`src/rtl/mtm_alu_pkg.sv`:
```
// Shared types and constants for the MTM ALU serial response path.
// Used by the serializer and reusable by the input deserializer.
package mtm_alu_pkg;

  typedef enum logic [2:0] {
    S_IDLE,
    S_START,
    S_TYPE,
    S_DATA,
    S_STOP
  } ser_state_e;

  localparam logic TYPE_DATA = 1'b0;
  localparam logic TYPE_CTL  = 1'b1;

  localparam int FRAME_BITS    = 11;
  localparam int RESULT_FRAMES = 5;

  // Bit positions inside the 3-bit error flag vector {ERR_DATA, ERR_CRC, ERR_OP}
  localparam int ERR_DATA_POS = 2;
  localparam int ERR_CRC_POS  = 1;
  localparam int ERR_OP_POS   = 0;

  // x^3 + x + 1 with the implicit x^3 term dropped
  localparam logic [2:0] CRC3_POLY = 3'b011;

  // Field order of the CTL payload; bits [2:0] hold the CRC (or parity in an error frame)
  localparam int CTL_ERR_POS   = 7;
  localparam int CTL_CARRY_POS = 6;
  localparam int CTL_OVF_POS   = 5;
  localparam int CTL_ZERO_POS  = 4;
  localparam int CTL_NEG_POS   = 3;

  typedef struct packed {
    logic        err;
    logic [2:0]  err_flags;
    logic [31:0] c;
    logic        carry;
    logic        overflow;
  } resp_t;

  function automatic logic [7:0] err_payload(input logic [2:0] flags);
    logic [7:0] p;
    p              = '0;
    p[CTL_ERR_POS] = 1'b1;
    p[6]           = flags[ERR_DATA_POS];
    p[5]           = flags[ERR_CRC_POS];
    p[4]           = flags[ERR_OP_POS];
    p[3]           = flags[ERR_DATA_POS];
    p[2]           = flags[ERR_CRC_POS];
    p[1]           = flags[ERR_OP_POS];
    p[0]           = ^p[7:1];
    return p;
  endfunction

endpackage

```
`src/rtl/mtm_alu_crc3.sv`:
```
// Combinational CRC3 (x^3+x+1, init 000) over a 37-bit message, MSB first.
module mtm_alu_crc3
  import mtm_alu_pkg::*;
(
  input  logic [36:0] msg_i,
  output logic [2:0]  crc_o
);

  logic [2:0] crc;
  logic       fb;

  always_comb begin
    crc = 3'b000;
    fb  = 1'b0;
    for (int i = 36; i >= 0; i--) begin
      fb  = crc[2] ^ msg_i[i];
      crc = {crc[1:0], 1'b0};
      if (fb) crc = crc ^ CRC3_POLY;
    end
    crc_o = crc;
  end

endmodule

```
`src/rtl/mtm_alu_serializer.sv`:
```
// MTM ALU response serializer: result/error word to 11-bit serial frames, line idles high.
// Optional one-entry holding buffer enabled by defining MTM_ALU_SER_BUF_EN.
module mtm_alu_serializer
  import mtm_alu_pkg::*;
#(
  parameter int CLKS_PER_BIT = 1
) (
  input  logic        clk,
  input  logic        rst,
  input  logic        in_valid,
  output logic        in_ready,
  input  logic        in_err,
  input  logic [2:0]  in_err_flags,
  input  logic [31:0] in_c,
  input  logic        in_carry,
  input  logic        in_overflow,
  output logic        sout,
  output logic        busy
);

  localparam logic [7:0] DIV_RELOAD     = 8'(CLKS_PER_BIT - 1);
  localparam logic [2:0] LAST_FRAME_IDX = 3'(RESULT_FRAMES - 1);
  localparam logic [2:0] DATA_MSB       = 3'(FRAME_BITS - 4);

  ser_state_e  state_q, state_d;
  logic [7:0]  div_q, div_d;
  logic [2:0]  bit_idx_q, bit_idx_d;
  logic [2:0]  frame_idx_q, frame_idx_d;
  resp_t       shadow_q, shadow_d;

  resp_t       in_resp;
  resp_t       start_resp;
  logic        accept;
  logic        start_new;
  logic        bit_end;
  logic        last_frame;

  logic        zero;
  logic        neg;
  logic [2:0]  crc;
  logic [7:0]  ctl_payload;
  logic [7:0]  payload;
  logic        type_bit;

  assign in_resp    = {in_err, in_err_flags, in_c, in_carry, in_overflow};
  assign accept     = in_valid && in_ready;
  assign bit_end    = (div_q == 8'd0);
  assign last_frame = (frame_idx_q == LAST_FRAME_IDX);

`ifdef MTM_ALU_SER_BUF_EN
  resp_t buf_q, buf_d;
  logic  buf_vld_q, buf_vld_d;
  logic  resp_done;

  assign resp_done  = (state_q == S_STOP) && bit_end && last_frame;
  assign in_ready   = !buf_vld_q;
  // A held response wins; with an empty buffer a fresh accept goes straight to the shadow
  assign start_new  = ((state_q == S_IDLE) || resp_done) && (buf_vld_q || accept);
  assign start_resp = buf_vld_q ? buf_q : in_resp;

  always_comb begin
    buf_d     = buf_q;
    buf_vld_d = buf_vld_q;
    if (start_new && buf_vld_q) buf_vld_d = 1'b0;
    if (accept && !(start_new && !buf_vld_q)) begin
      buf_d     = in_resp;
      buf_vld_d = 1'b1;
    end
  end

  always_ff @(posedge clk) begin
    if (rst) begin
      buf_q     <= '0;
      buf_vld_q <= 1'b0;
    end else begin
      buf_q     <= buf_d;
      buf_vld_q <= buf_vld_d;
    end
  end
`else
  assign in_ready   = (state_q == S_IDLE);
  assign start_new  = (state_q == S_IDLE) && accept;
  assign start_resp = in_resp;
`endif

  assign zero = (shadow_q.c == 32'd0);
  assign neg  = shadow_q.c[31];

  mtm_alu_crc3 u_crc3 (
    .msg_i ({shadow_q.c, 1'b0, shadow_q.carry, shadow_q.overflow, zero, neg}),
    .crc_o (crc)
  );

  always_comb begin
    ctl_payload                = '0;
    ctl_payload[CTL_ERR_POS]   = 1'b0;
    ctl_payload[CTL_CARRY_POS] = shadow_q.carry;
    ctl_payload[CTL_OVF_POS]   = shadow_q.overflow;
    ctl_payload[CTL_ZERO_POS]  = zero;
    ctl_payload[CTL_NEG_POS]   = neg;
    ctl_payload[2:0]           = crc;

    payload = ctl_payload;
    if (shadow_q.err) begin
      payload = err_payload(shadow_q.err_flags);
    end else begin
      case (frame_idx_q)
        3'd0:    payload = shadow_q.c[31:24];
        3'd1:    payload = shadow_q.c[23:16];
        3'd2:    payload = shadow_q.c[15:8];
        3'd3:    payload = shadow_q.c[7:0];
        default: payload = ctl_payload;
      endcase
    end
  end

  assign type_bit = (shadow_q.err || last_frame) ? TYPE_CTL : TYPE_DATA;

  always_comb begin
    state_d     = state_q;
    div_d       = div_q;
    bit_idx_d   = bit_idx_q;
    frame_idx_d = frame_idx_q;
    shadow_d    = shadow_q;

    if (state_q != S_IDLE) begin
      if (!bit_end) begin
        div_d = div_q - 8'd1;
      end else begin
        div_d = DIV_RELOAD;
        case (state_q)
          S_START: state_d = S_TYPE;
          S_TYPE: begin
            state_d   = S_DATA;
            bit_idx_d = DATA_MSB;
          end
          S_DATA: begin
            if (bit_idx_q == 3'd0) state_d = S_STOP;
            else bit_idx_d = bit_idx_q - 3'd1;
          end
          S_STOP: begin
            if (last_frame) begin
              state_d = S_IDLE;
            end else begin
              frame_idx_d = frame_idx_q + 3'd1;
              state_d     = S_START;
            end
          end
          default: state_d = S_IDLE;
        endcase
      end
    end

    // An error response is a single CTL frame, so it starts on the last frame index
    if (start_new) begin
      state_d     = S_START;
      div_d       = DIV_RELOAD;
      bit_idx_d   = DATA_MSB;
      frame_idx_d = start_resp.err ? LAST_FRAME_IDX : 3'd0;
      shadow_d    = start_resp;
    end
  end

  always_comb begin
    sout = 1'b1;
    case (state_q)
      S_START: sout = 1'b0;
      S_TYPE:  sout = type_bit;
      S_DATA:  sout = payload[bit_idx_q];
      default: sout = 1'b1;
    endcase
  end

  assign busy = (state_q != S_IDLE);

  always_ff @(posedge clk) begin
    if (rst) begin
      state_q     <= S_IDLE;
      div_q       <= '0;
      bit_idx_q   <= '0;
      frame_idx_q <= '0;
      shadow_q    <= '0;
    end else begin
      state_q     <= state_d;
      div_q       <= div_d;
      bit_idx_q   <= bit_idx_d;
      frame_idx_q <= frame_idx_d;
      shadow_q    <= shadow_d;
    end
  end

endmodule

```
`config.mk`:
```
export PLATFORM = ihp-sg13g2
export DESIGN_NAME = mtm_alu_serializer
export DESIGN_NICKNAME = d
export VERILOG_FILES = /design/src/rtl/mtm_alu_pkg.sv /design/src/rtl/mtm_alu_crc3.sv /design/src/rtl/mtm_alu_serializer.sv
export SDC_FILE = /design/constraint.sdc
export NUM_CORES = 1
export LEC_CHECK = 0
export BUFFER_PORTS_ARGS = -buffer_cell sg13g2_buf_2
export CORE_MARGIN = 30
export CORE_UTILIZATION = 57
export DETAILED_ROUTE_END_ITERATION = 7
export PLACE_DENSITY = 0.83
export SLEW_MARGIN = 20
export SYNTH_ARGS = -nofsm -noshare
export SYNTH_HDL_FRONTEND = slang
export SYNTH_SLANG_ARGS = --single-unit
export TNS_END_PERCENT = 100
```
`constraint.sdc`:
```
create_clock -name clk -period 3.15 [get_ports clk]
set_clock_uncertainty 0.15 [all_clocks]
set_input_delay 0.4725 -clock clk [delete_from_list [all_inputs] [get_ports clk]]
set_output_delay 0.4725 -clock clk [all_outputs]
set_load 0.01 [all_outputs]
```
==> flow_summary_export.csv, run 1 <==
group,metric,value,unit
global_route,first_global_vias,2920,
clock_network,clk_pin_slew_worst_paths,50,ps
die,rows,27,
logic_synthesis,synth-seq-cells,55,
logic_synthesis,synth_top_cell_by_area,"dfrbpq_1",
power_and_ir_drop,power.leakage,0.2467,µW
critical_path,reg2reg_to,"frame_idx_q[2]",
clock_network,cts-root-buf,"buf_4",
drt,vias_per_cell,5.975,
clock_network,cts_setup_buffers,0,
final_layout,fin_nets,528,
critical_path,cp_slowest_cell,"dfrbpq_1",
sta,finalSetupTns,0,ps
logic_synthesis,syn_area,6033,µm²
final_layout,drive_above_1_share,11.32,%
global_route,grt_antenna_before_repair,0,
sta,drv_fanout,0,
critical_path,path_class,"reg2out",
power_and_ir_drop,p_per_area,374.1,nW/µm²
critical_path,cp-start-kind,"flip-flop",
sta,drv_slew,0,
clock_network,cts_made_buffers,9,
placement,gp_congestion,0.5338,
clock_network,ctsResizeCount,0,
die,die_area,26530,µm²
critical_path,cp.required,2530,ps
clock_network,cts_tree,"done",
logic_synthesis,syn_inst,377,
final_layout,fillers,532,
sta,setup_viol,0,
logic_synthesis,synth_top_area_share,44.66,%
die,ios,44,
sta,hold_viol,0,
global_route,grt_max_degree,9,
job,drv_cap,0,
critical_path,crit_chain,"xnor2_1, xnor2_1, xnor2_1, xnor2_1, xor2_1, xnor2_1, nand3_1, a221oi_1, or4_1, buf_2",
clock_network,clk_latency,230,ps
die,core,10430,µm²
clock_network,cts.htree.levels,3,
logic_synthesis,ys_top_cells_by_area,"dfrbpq_1 45%, nand2_1 10%, xnor2_1 9.6%",
drt,drt-total-wl,11890,µm
hold_path,hp-class,"reg2reg",
clock_network,clock_path_buffers,2,
drt,dr_total_vias,2904,
logic_synthesis,ys_warn_count,1,
die,start_util,57.82,%
logic_synthesis,yosysUniqueCellTypes,32,
final_layout,area_growth_syn_to_layout,14.77,%
global_route,track_usage,6.257,%
critical_path,rr_worst_depth,9,
critical_path,worstPathArrival,1910,ps
power_and_ir_drop,peakVddDrop,2.850,mV
critical_path,critPathMaxFanout,5,
drt,postRouteAntennaNets,0,
die,die_h,162.9,µm
logic_synthesis,ys.flop_type,"dfrbpq_1",
sta,finalCritPeriodShare,80.36,%
hold_path,worstHoldPathCells,2,
global_route,grt_pass1_wl,18810,µm
drt,drt_iter0_drc,256,
placement,dpl.hpwl,9791,µm
sta,relSlewSlack,88.37,%
clock_network,ctsHoldBuffers,0,
logic_synthesis,yosysSeqAreaShare,44.66,%
outcome,outcome,"completed",
hold_path,hold_start,"div_q[0]",
global_route,grt.overflow.total,0,
hold_path,hold_end,"div_q[0]",
sta,fin_crit,2531,ps
drt,wl_per_cell,24.47,µm
sta,rsz0062_at_grt,"false",
die,num_tap_cells,0,
final_layout,n_antenna_cell,0,
logic_synthesis,syn_avg_cell_area,16.00,µm²
critical_path,crit_path_end_kind,"output port",
die,die_x,162.9,µm
drt,route.detailed.drc,0,
sta,whs,166.9,ps
critical_path,cp_slowest_stage_delay,260,ps
critical_path,crit_top_cell,"xnor2_1",
drt,first_pass_iters,4,
critical_path,regToRegSetupSlack,1300,ps
sta,worst_pin_slew,291.6,ps
clock_network,cts_num_sinks,55,
critical_path,r2r_start,"state_q[1]",
placement,portBuffers,43,
sta,fmax,0.3950,GHz
registers in the layout (all words and copies together), names as in the netlist:
register     flops
bit_idx_q        3
ctl_payload      3
div_q            8
frame_idx_q      3
shadow_q        35
state_q          3
critical path: cells and delay by family, from the launching register on:
family | cells | cell delay [ps]
compound gates | 1 | 140
buf+inv | 1 | 80
xor+xnor | 6 | 970
flops | 1 | 260
simple gates | 2 | 210
power by group:
| part | internal (µW) | switching, µW |
|---|---|---|
| sequential | 1150 | 116 |
| clock | 106 | 143 |
| combinational | 488 | 586 |
| total | 1740 | 845 |
Yosys cell counts, types with 2 or more instances:
library cell / n
or2_1: 3
or4_1: 2
dfrbpq_1: 55
nor3_1: 6
buf_8: 2
nand4_1: 2
nor2_1: 13
buf_1: 18
o21ai_1: 14
xor2_1: 10
a22oi_1: 2
a21oi_1: 55
nand2b_1: 4
nor2b_1: 5
or3_1: 3
xnor2_1: 40
a221oi_1: 6
mux4_1: 8
nand3_1: 4
nor4_1: 10
and2_1: 7
nand2_1: 87
inv_1: 9
nor3_2: 2
nand3b_1: 3
stage by stage:
| step | utilization (%) | setup slack, ps | std cells | cell area (µm²) | power (µW) |
|---|---|---|---|---|---|
| floorplan | - | 1163 | 431 | 6425 | 2105 |
| global placement | 65.05 | 936.0 | 476 | 6788 | 2301 |
| detailed placement | 65.05 | 893.5 | 476 | 6788 | 2340 |
| CTS | 66.35 | 601.9 | 486 | 6924 | 2591 |
| global route | 66.35 | 470.3 | 486 | 6924 | 2741 |
| finish | 66.35 | 618.6 | 486 | 6924 | 2590 |
kinds of logic (layout without fill, tap and decap cells):
| family | count (synthesis) | in the layout | synth area share (%) |
|---|---|---|---|
| simple gates | 153 | 153 | 21.29 |
| compound gates | 78 | 78 | 12.39 |
| flops | 55 | 55 | 44.66 |
| xor+xnor | 50 | 50 | 12.03 |
| buf+inv | 31 | 86 | 4.150 |
| mux | 9 | 9 | 5.353 |
| other cells | 1 | 55 | 0.1203 |
cell type report:
class	instances	area, µm²	area share (%)
Tie cell	55	399.2	5.765
Timing Repair Buffer	67	564.3	8.150
Clock buffer	9	130.6	1.887
Clock inverter	1	5.443	0.07862
Sequential cell	55	2694	38.92
Multi-Input combinational cell	290	3081	44.50
Inverter	9	48.99	0.7075
layer usage:
layer	global-route usage (%)	vias to the layer above	routed length, µm
Metal1	-	1499	-
Metal2	16.16	1302	6222
Metal3	9.568	100	5078
Metal4	0.03409	3	574
Metal5	0	-	18
how the worst max path moves through the flow:
| stage | to | cells after the start | startpoint | slack [ps] |
|---|---|---|---|---|
| after floorplan | sout | 9 | shadow_q[20] | 1160 |
| after global placement | sout | 8 | frame_idx_q[0] | 940 |
| after detailed placement | sout | 10 | shadow_q[20] | 890 |
| after CTS | sout | 10 | shadow_q[20] | 600 |
| after global routing | sout | 10 | shadow_q[20] | 470 |
| final | sout | 10 | shadow_q[20] | 620 |
layout by cell type, fill, tap and decap left out, types with 2 or more instances in the layout:
cell / Yosys / final
buf_2: 1 / 43
a21oi_1: 55 / 55
mux4_1: 8 / 8
or3_1: 3 / 3
nand2b_1: 4 / 4
nand2_1: 87 / 87
nor2_1: 13 / 13
nor4_1: 10 / 10
or2_1: 3 / 3
and2_1: 7 / 7
tiehi: 1 / 55
xor2_1: 10 / 10
or4_1: 2 / 2
dfrbpq_1: 55 / 55
o21ai_1: 14 / 14
nand3b_1: 3 / 3
inv_1: 9 / 10
a221oi_1: 6 / 6
buf_4: 1 / 9
buf_1: 18 / 24
nand4_1: 2 / 2
a22oi_1: 2 / 2
nor3_1: 6 / 6
nand3_1: 4 / 4
nor3_2: 2 / 2
xnor2_1: 40 / 40
nor2b_1: 5 / 5
(Power assumes the default switching activity.)
==> run 2: changes to the inputs <==
--- a/config.mk
+++ b/config.mk
@@ -5,11 +5,12 @@
 export SDC_FILE = /design/constraint.sdc
 export NUM_CORES = 1
 export LEC_CHECK = 0
+export ABC_AREA = 1
 export BUFFER_PORTS_ARGS = -buffer_cell sg13g2_buf_2
 export CORE_MARGIN = 30
-export CORE_UTILIZATION = 57
+export CORE_UTILIZATION = 54
 export DETAILED_ROUTE_END_ITERATION = 7
-export PLACE_DENSITY = 0.83
+export PLACE_DENSITY = 0.81
 export SLEW_MARGIN = 20
 export SYNTH_ARGS = -nofsm -noshare
 export SYNTH_HDL_FRONTEND = slang
==> constraint.sdc (replaced) <==
create_clock -name clk -period 2.1 [get_ports clk]
set_clock_uncertainty 0.15 [all_clocks]
set_input_delay 0.315 -clock clk [delete_from_list [all_inputs] [get_ports clk]]
set_output_delay 0.315 -clock clk [all_outputs]
set_load 0.01 [all_outputs]
==> run 2 against run 1 <==
- the run now ends with setup timing unresolved
- final area is 21% higher
- worst setup slack worse by 1500 ps
- final cell count grew 46%
- non-clock buffer count is 76 higher
- synthesized area increased by 12%
- highest routed layer is now Metal4
==> flow_summary_export.csv, run 2 <==
group,metric,value,unit
critical_path,worstPathArrival,2500,ps
placement,dp.cells,685,
sta,setup_viol,1,
critical_path,regToRegSetupSlack,150,ps
critical_path,cp_slowest_stage_delay,220,ps
logic_synthesis,yosysUniqueCellTypes,29,
critical_path,critPathMaxFanout,4,
critical_path,cp_slowest_cell,"dfrbpq_2",
sta,rsz0062_at_grt,"true",
clock_network,clock_path_buffers,2,
global_route,grt_antenna_before_repair,0,
drt,drt-total-wl,14770,µm
drt,metal2_length,7383,µm
final_layout,n_antenna_cell,0,
clock_network,cts-root-buf,"buf_4",
sta,finalSetupTns,-865.5,ps
final_layout,fin_cells,710,
critical_path,rr_worst_depth,18,
global_route,grt_max_degree,9,
placement,gp_congestion,0.5191,
placement,dpl.hpwl,12050,µm
global_route,grt_pass1_wl,23200,µm
job,drv_cap,0,
drt,top_layer_used,"Metal4",
critical_path,crit_top_cell,"nand2_2",
critical_path,cp.required,1630,ps
drt,vias_per_cell,5.480,
hold_path,hold_end,"bit_idx_q[2]",
drt,route.detailed.drc,0,
sta,worst_pin_slew,312.3,ps
final_layout,top_register,"shadow_q",
clock_network,cts_num_sinks,55,
final_layout,mostFrequentLayoutCells,"101 x buf_1, 70 x nand2_1, 67 x inv_1",
placement,place_ws,-637.8,ps
drt,wl_per_cell,20.80,µm
final_layout,area_growth_syn_to_layout,23.94,%
die,num_tap_cells,0,
drt,first_pass_iters,4,
outcome,violations,"setup timing",
sta,drv_slew,0,
global_route,first_global_vias,3847,
die,die_h,172.1,µm
die,start_util,55.56,%
critical_path,crit_path_end_kind,"output port",
logic_synthesis,yosysMostFrequentCell,"nand2_1",
clock_network,cts_made_buffers,9,
outcome,outcome,"complete, but fails checks",
sta,fmax,0.3372,GHz
logic_synthesis,ys_top_cells_by_area,"dfrbpq_1 40%, nand2_1 9.8%, a21oi_1 8.3%",
logic_synthesis,syn_inst,515,
clock_network,clk_pin_slew_worst_paths,50,ps
die,die_x,172.1,µm
logic_synthesis,synth_commonest_cells,"92 x nand2_1, 66 x inv_1, 62 x a21oi_1, 55 x dfrbpq_1, 51 x o21ai_1",
logic_synthesis,yosysSeqAreaShare,39.73,%
critical_path,reg2reg_to,"bit_idx_q[1]",
logic_synthesis,synth-seq-cells,55,
global_route,grt.overflow.total,0,
die,ios,44,
sta,fin_crit,2965,ps
drt,postRouteAntennaNets,0,
sta,relSlewSlack,87.55,%
global_route,track_usage,6.856,%
hold_path,hp-class,"in2reg",
die,die_area,29610,µm²
critical_path,cp-start-kind,"flip-flop",
final_layout,layout_commonest_cell,"buf_1",
final_layout,final_core_util,68.86,%
logic_synthesis,syn_area,6782,µm²
sta,drv_fanout,0,
die,core,12210,µm²
drt,dr_wl_metal3,6555,µm
clock_network,cts.htree.levels,3,
die,rows,29,
drt,drt_iter0_drc,258,
placement,portBuffers,43,
logic_synthesis,ys_warn_count,1,
critical_path,path_class,"reg2out",
drt,dr_total_vias,3891,
sta,finalCritPeriodShare,141.2,%
drt,route.metal4.wl,829,µm
clock_network,cts_tree,"done",
hold_path,worstHoldPathCells,2,
final_layout,fin_nets,746,
final_layout,top_regs,"shadow_q x35, div_q x8",
logic_synthesis,syn_avg_cell_area,13.17,µm²
final_layout,drive_above_1_share,17.18,%
logic_synthesis,synth_top_area_share,39.73,%
hold_path,hold_start,"rst",
logic_synthesis,synth_top_cell_by_area,"dfrbpq_1",
final_layout,largest_reg_flops,35,
sta,fin_ws,-865.5,ps
clock_network,clk_latency,240,ps
critical_path,r2r_start,"state_q[0]",
sta,hold_viol,0,
logic_synthesis,ys.flop_type,"dfrbpq_1",
==> run 2: changes by cell type in the layout (fill, tap and decap cells not counted), moves of 8 or more <==
cell,change
nand2_2,+44
nand3_1,+29
nand2_1,-17
a22oi_1,+14
o21ai_1,+37
buf_1,+77
inv_1,+57
mux4_1,-8
==> run 2: logic make-up (layout without fill, tap and decap cells) <==
| group | count (synthesis) | in the layout | share of synthesized area [%] |
|---|---|---|---|
| compound gates | 131 | 131 | 18.10 |
| xor+xnor | 43 | 43 | 9.204 |
| buf+inv | 91 | 232 | 8.722 |
| flops | 55 | 55 | 39.73 |
| other cells | 1 | 55 | 0.1070 |
| simple gates | 194 | 194 | 24.13 |
==> run 2: worst max-delay path by stage <==
stage                       startpoint  endpoint  slack [ps]  cells past startpoint
after CTS                 shadow_q[27]      sout        -810                     28
after global placement    shadow_q[30]      sout        -480                     28
final                     shadow_q[30]      sout        -870                     28
after floorplan           shadow_q[30]      sout        -280                     22
after detailed placement  shadow_q[27]      sout        -640                     29
after global routing      shadow_q[30]      sout       -1080                     30
==> run 2: metrics by stage <==
| step | hold slack, ps | area (µm²) |
|---|---|---|
| 3_5_place_dp | 143.4 | 8056 |
| 2_1_floorplan | 116.0 | 7180 |
| 5_1_grt | 72.06 | 8406 |
| 3_3_place_gp | 135.2 | 8056 |
| 6_report | 92.87 | 8406 |
| 4_1_cts | 81.79 | 8319 |
==> run 2: area by class of cell <==
cell class              count  area, µm²
clock buffers              15      174.2
clock inverters             1      5.443
fillers                   602       3801
inverters                  73      413.7
multi-input cells         368       3576
flip-flops and latches     55       2707
tie cells                  55      399.2
repair buffers            143       1130
==> run 2: metal layers <==
| metal | track usage (%) | vias up |
|---|---|---|
| Metal3 | 10.96 | 124 |
| Metal1 | - | 2064 |
| Metal2 | 16.85 | 1703 |
| Metal4 | 0.2759 | 0 |
| Metal5 | 0 | - |
==> run 2: repair_timing <==
item                       CTS  global route
setup endpoints to repair    1             7
setup buffers                3             7
pin swaps                   16            16
cloned                       0             0
resized for setup           17            13
hold buffers                 0             0
==> run 2: critical path: cells and delay by family, from the launching register on <==
kind,cells,cell delay (ps)
and+or+nand+nor,23,1440
xor gates and xnor gates,3,420
DFF,1,220
buffers and inverters,2,200
Power of run 2 is left out: the tool's default activity adds up to more than one toggle a clock period on the data nets, which glitch-free logic cannot reach.
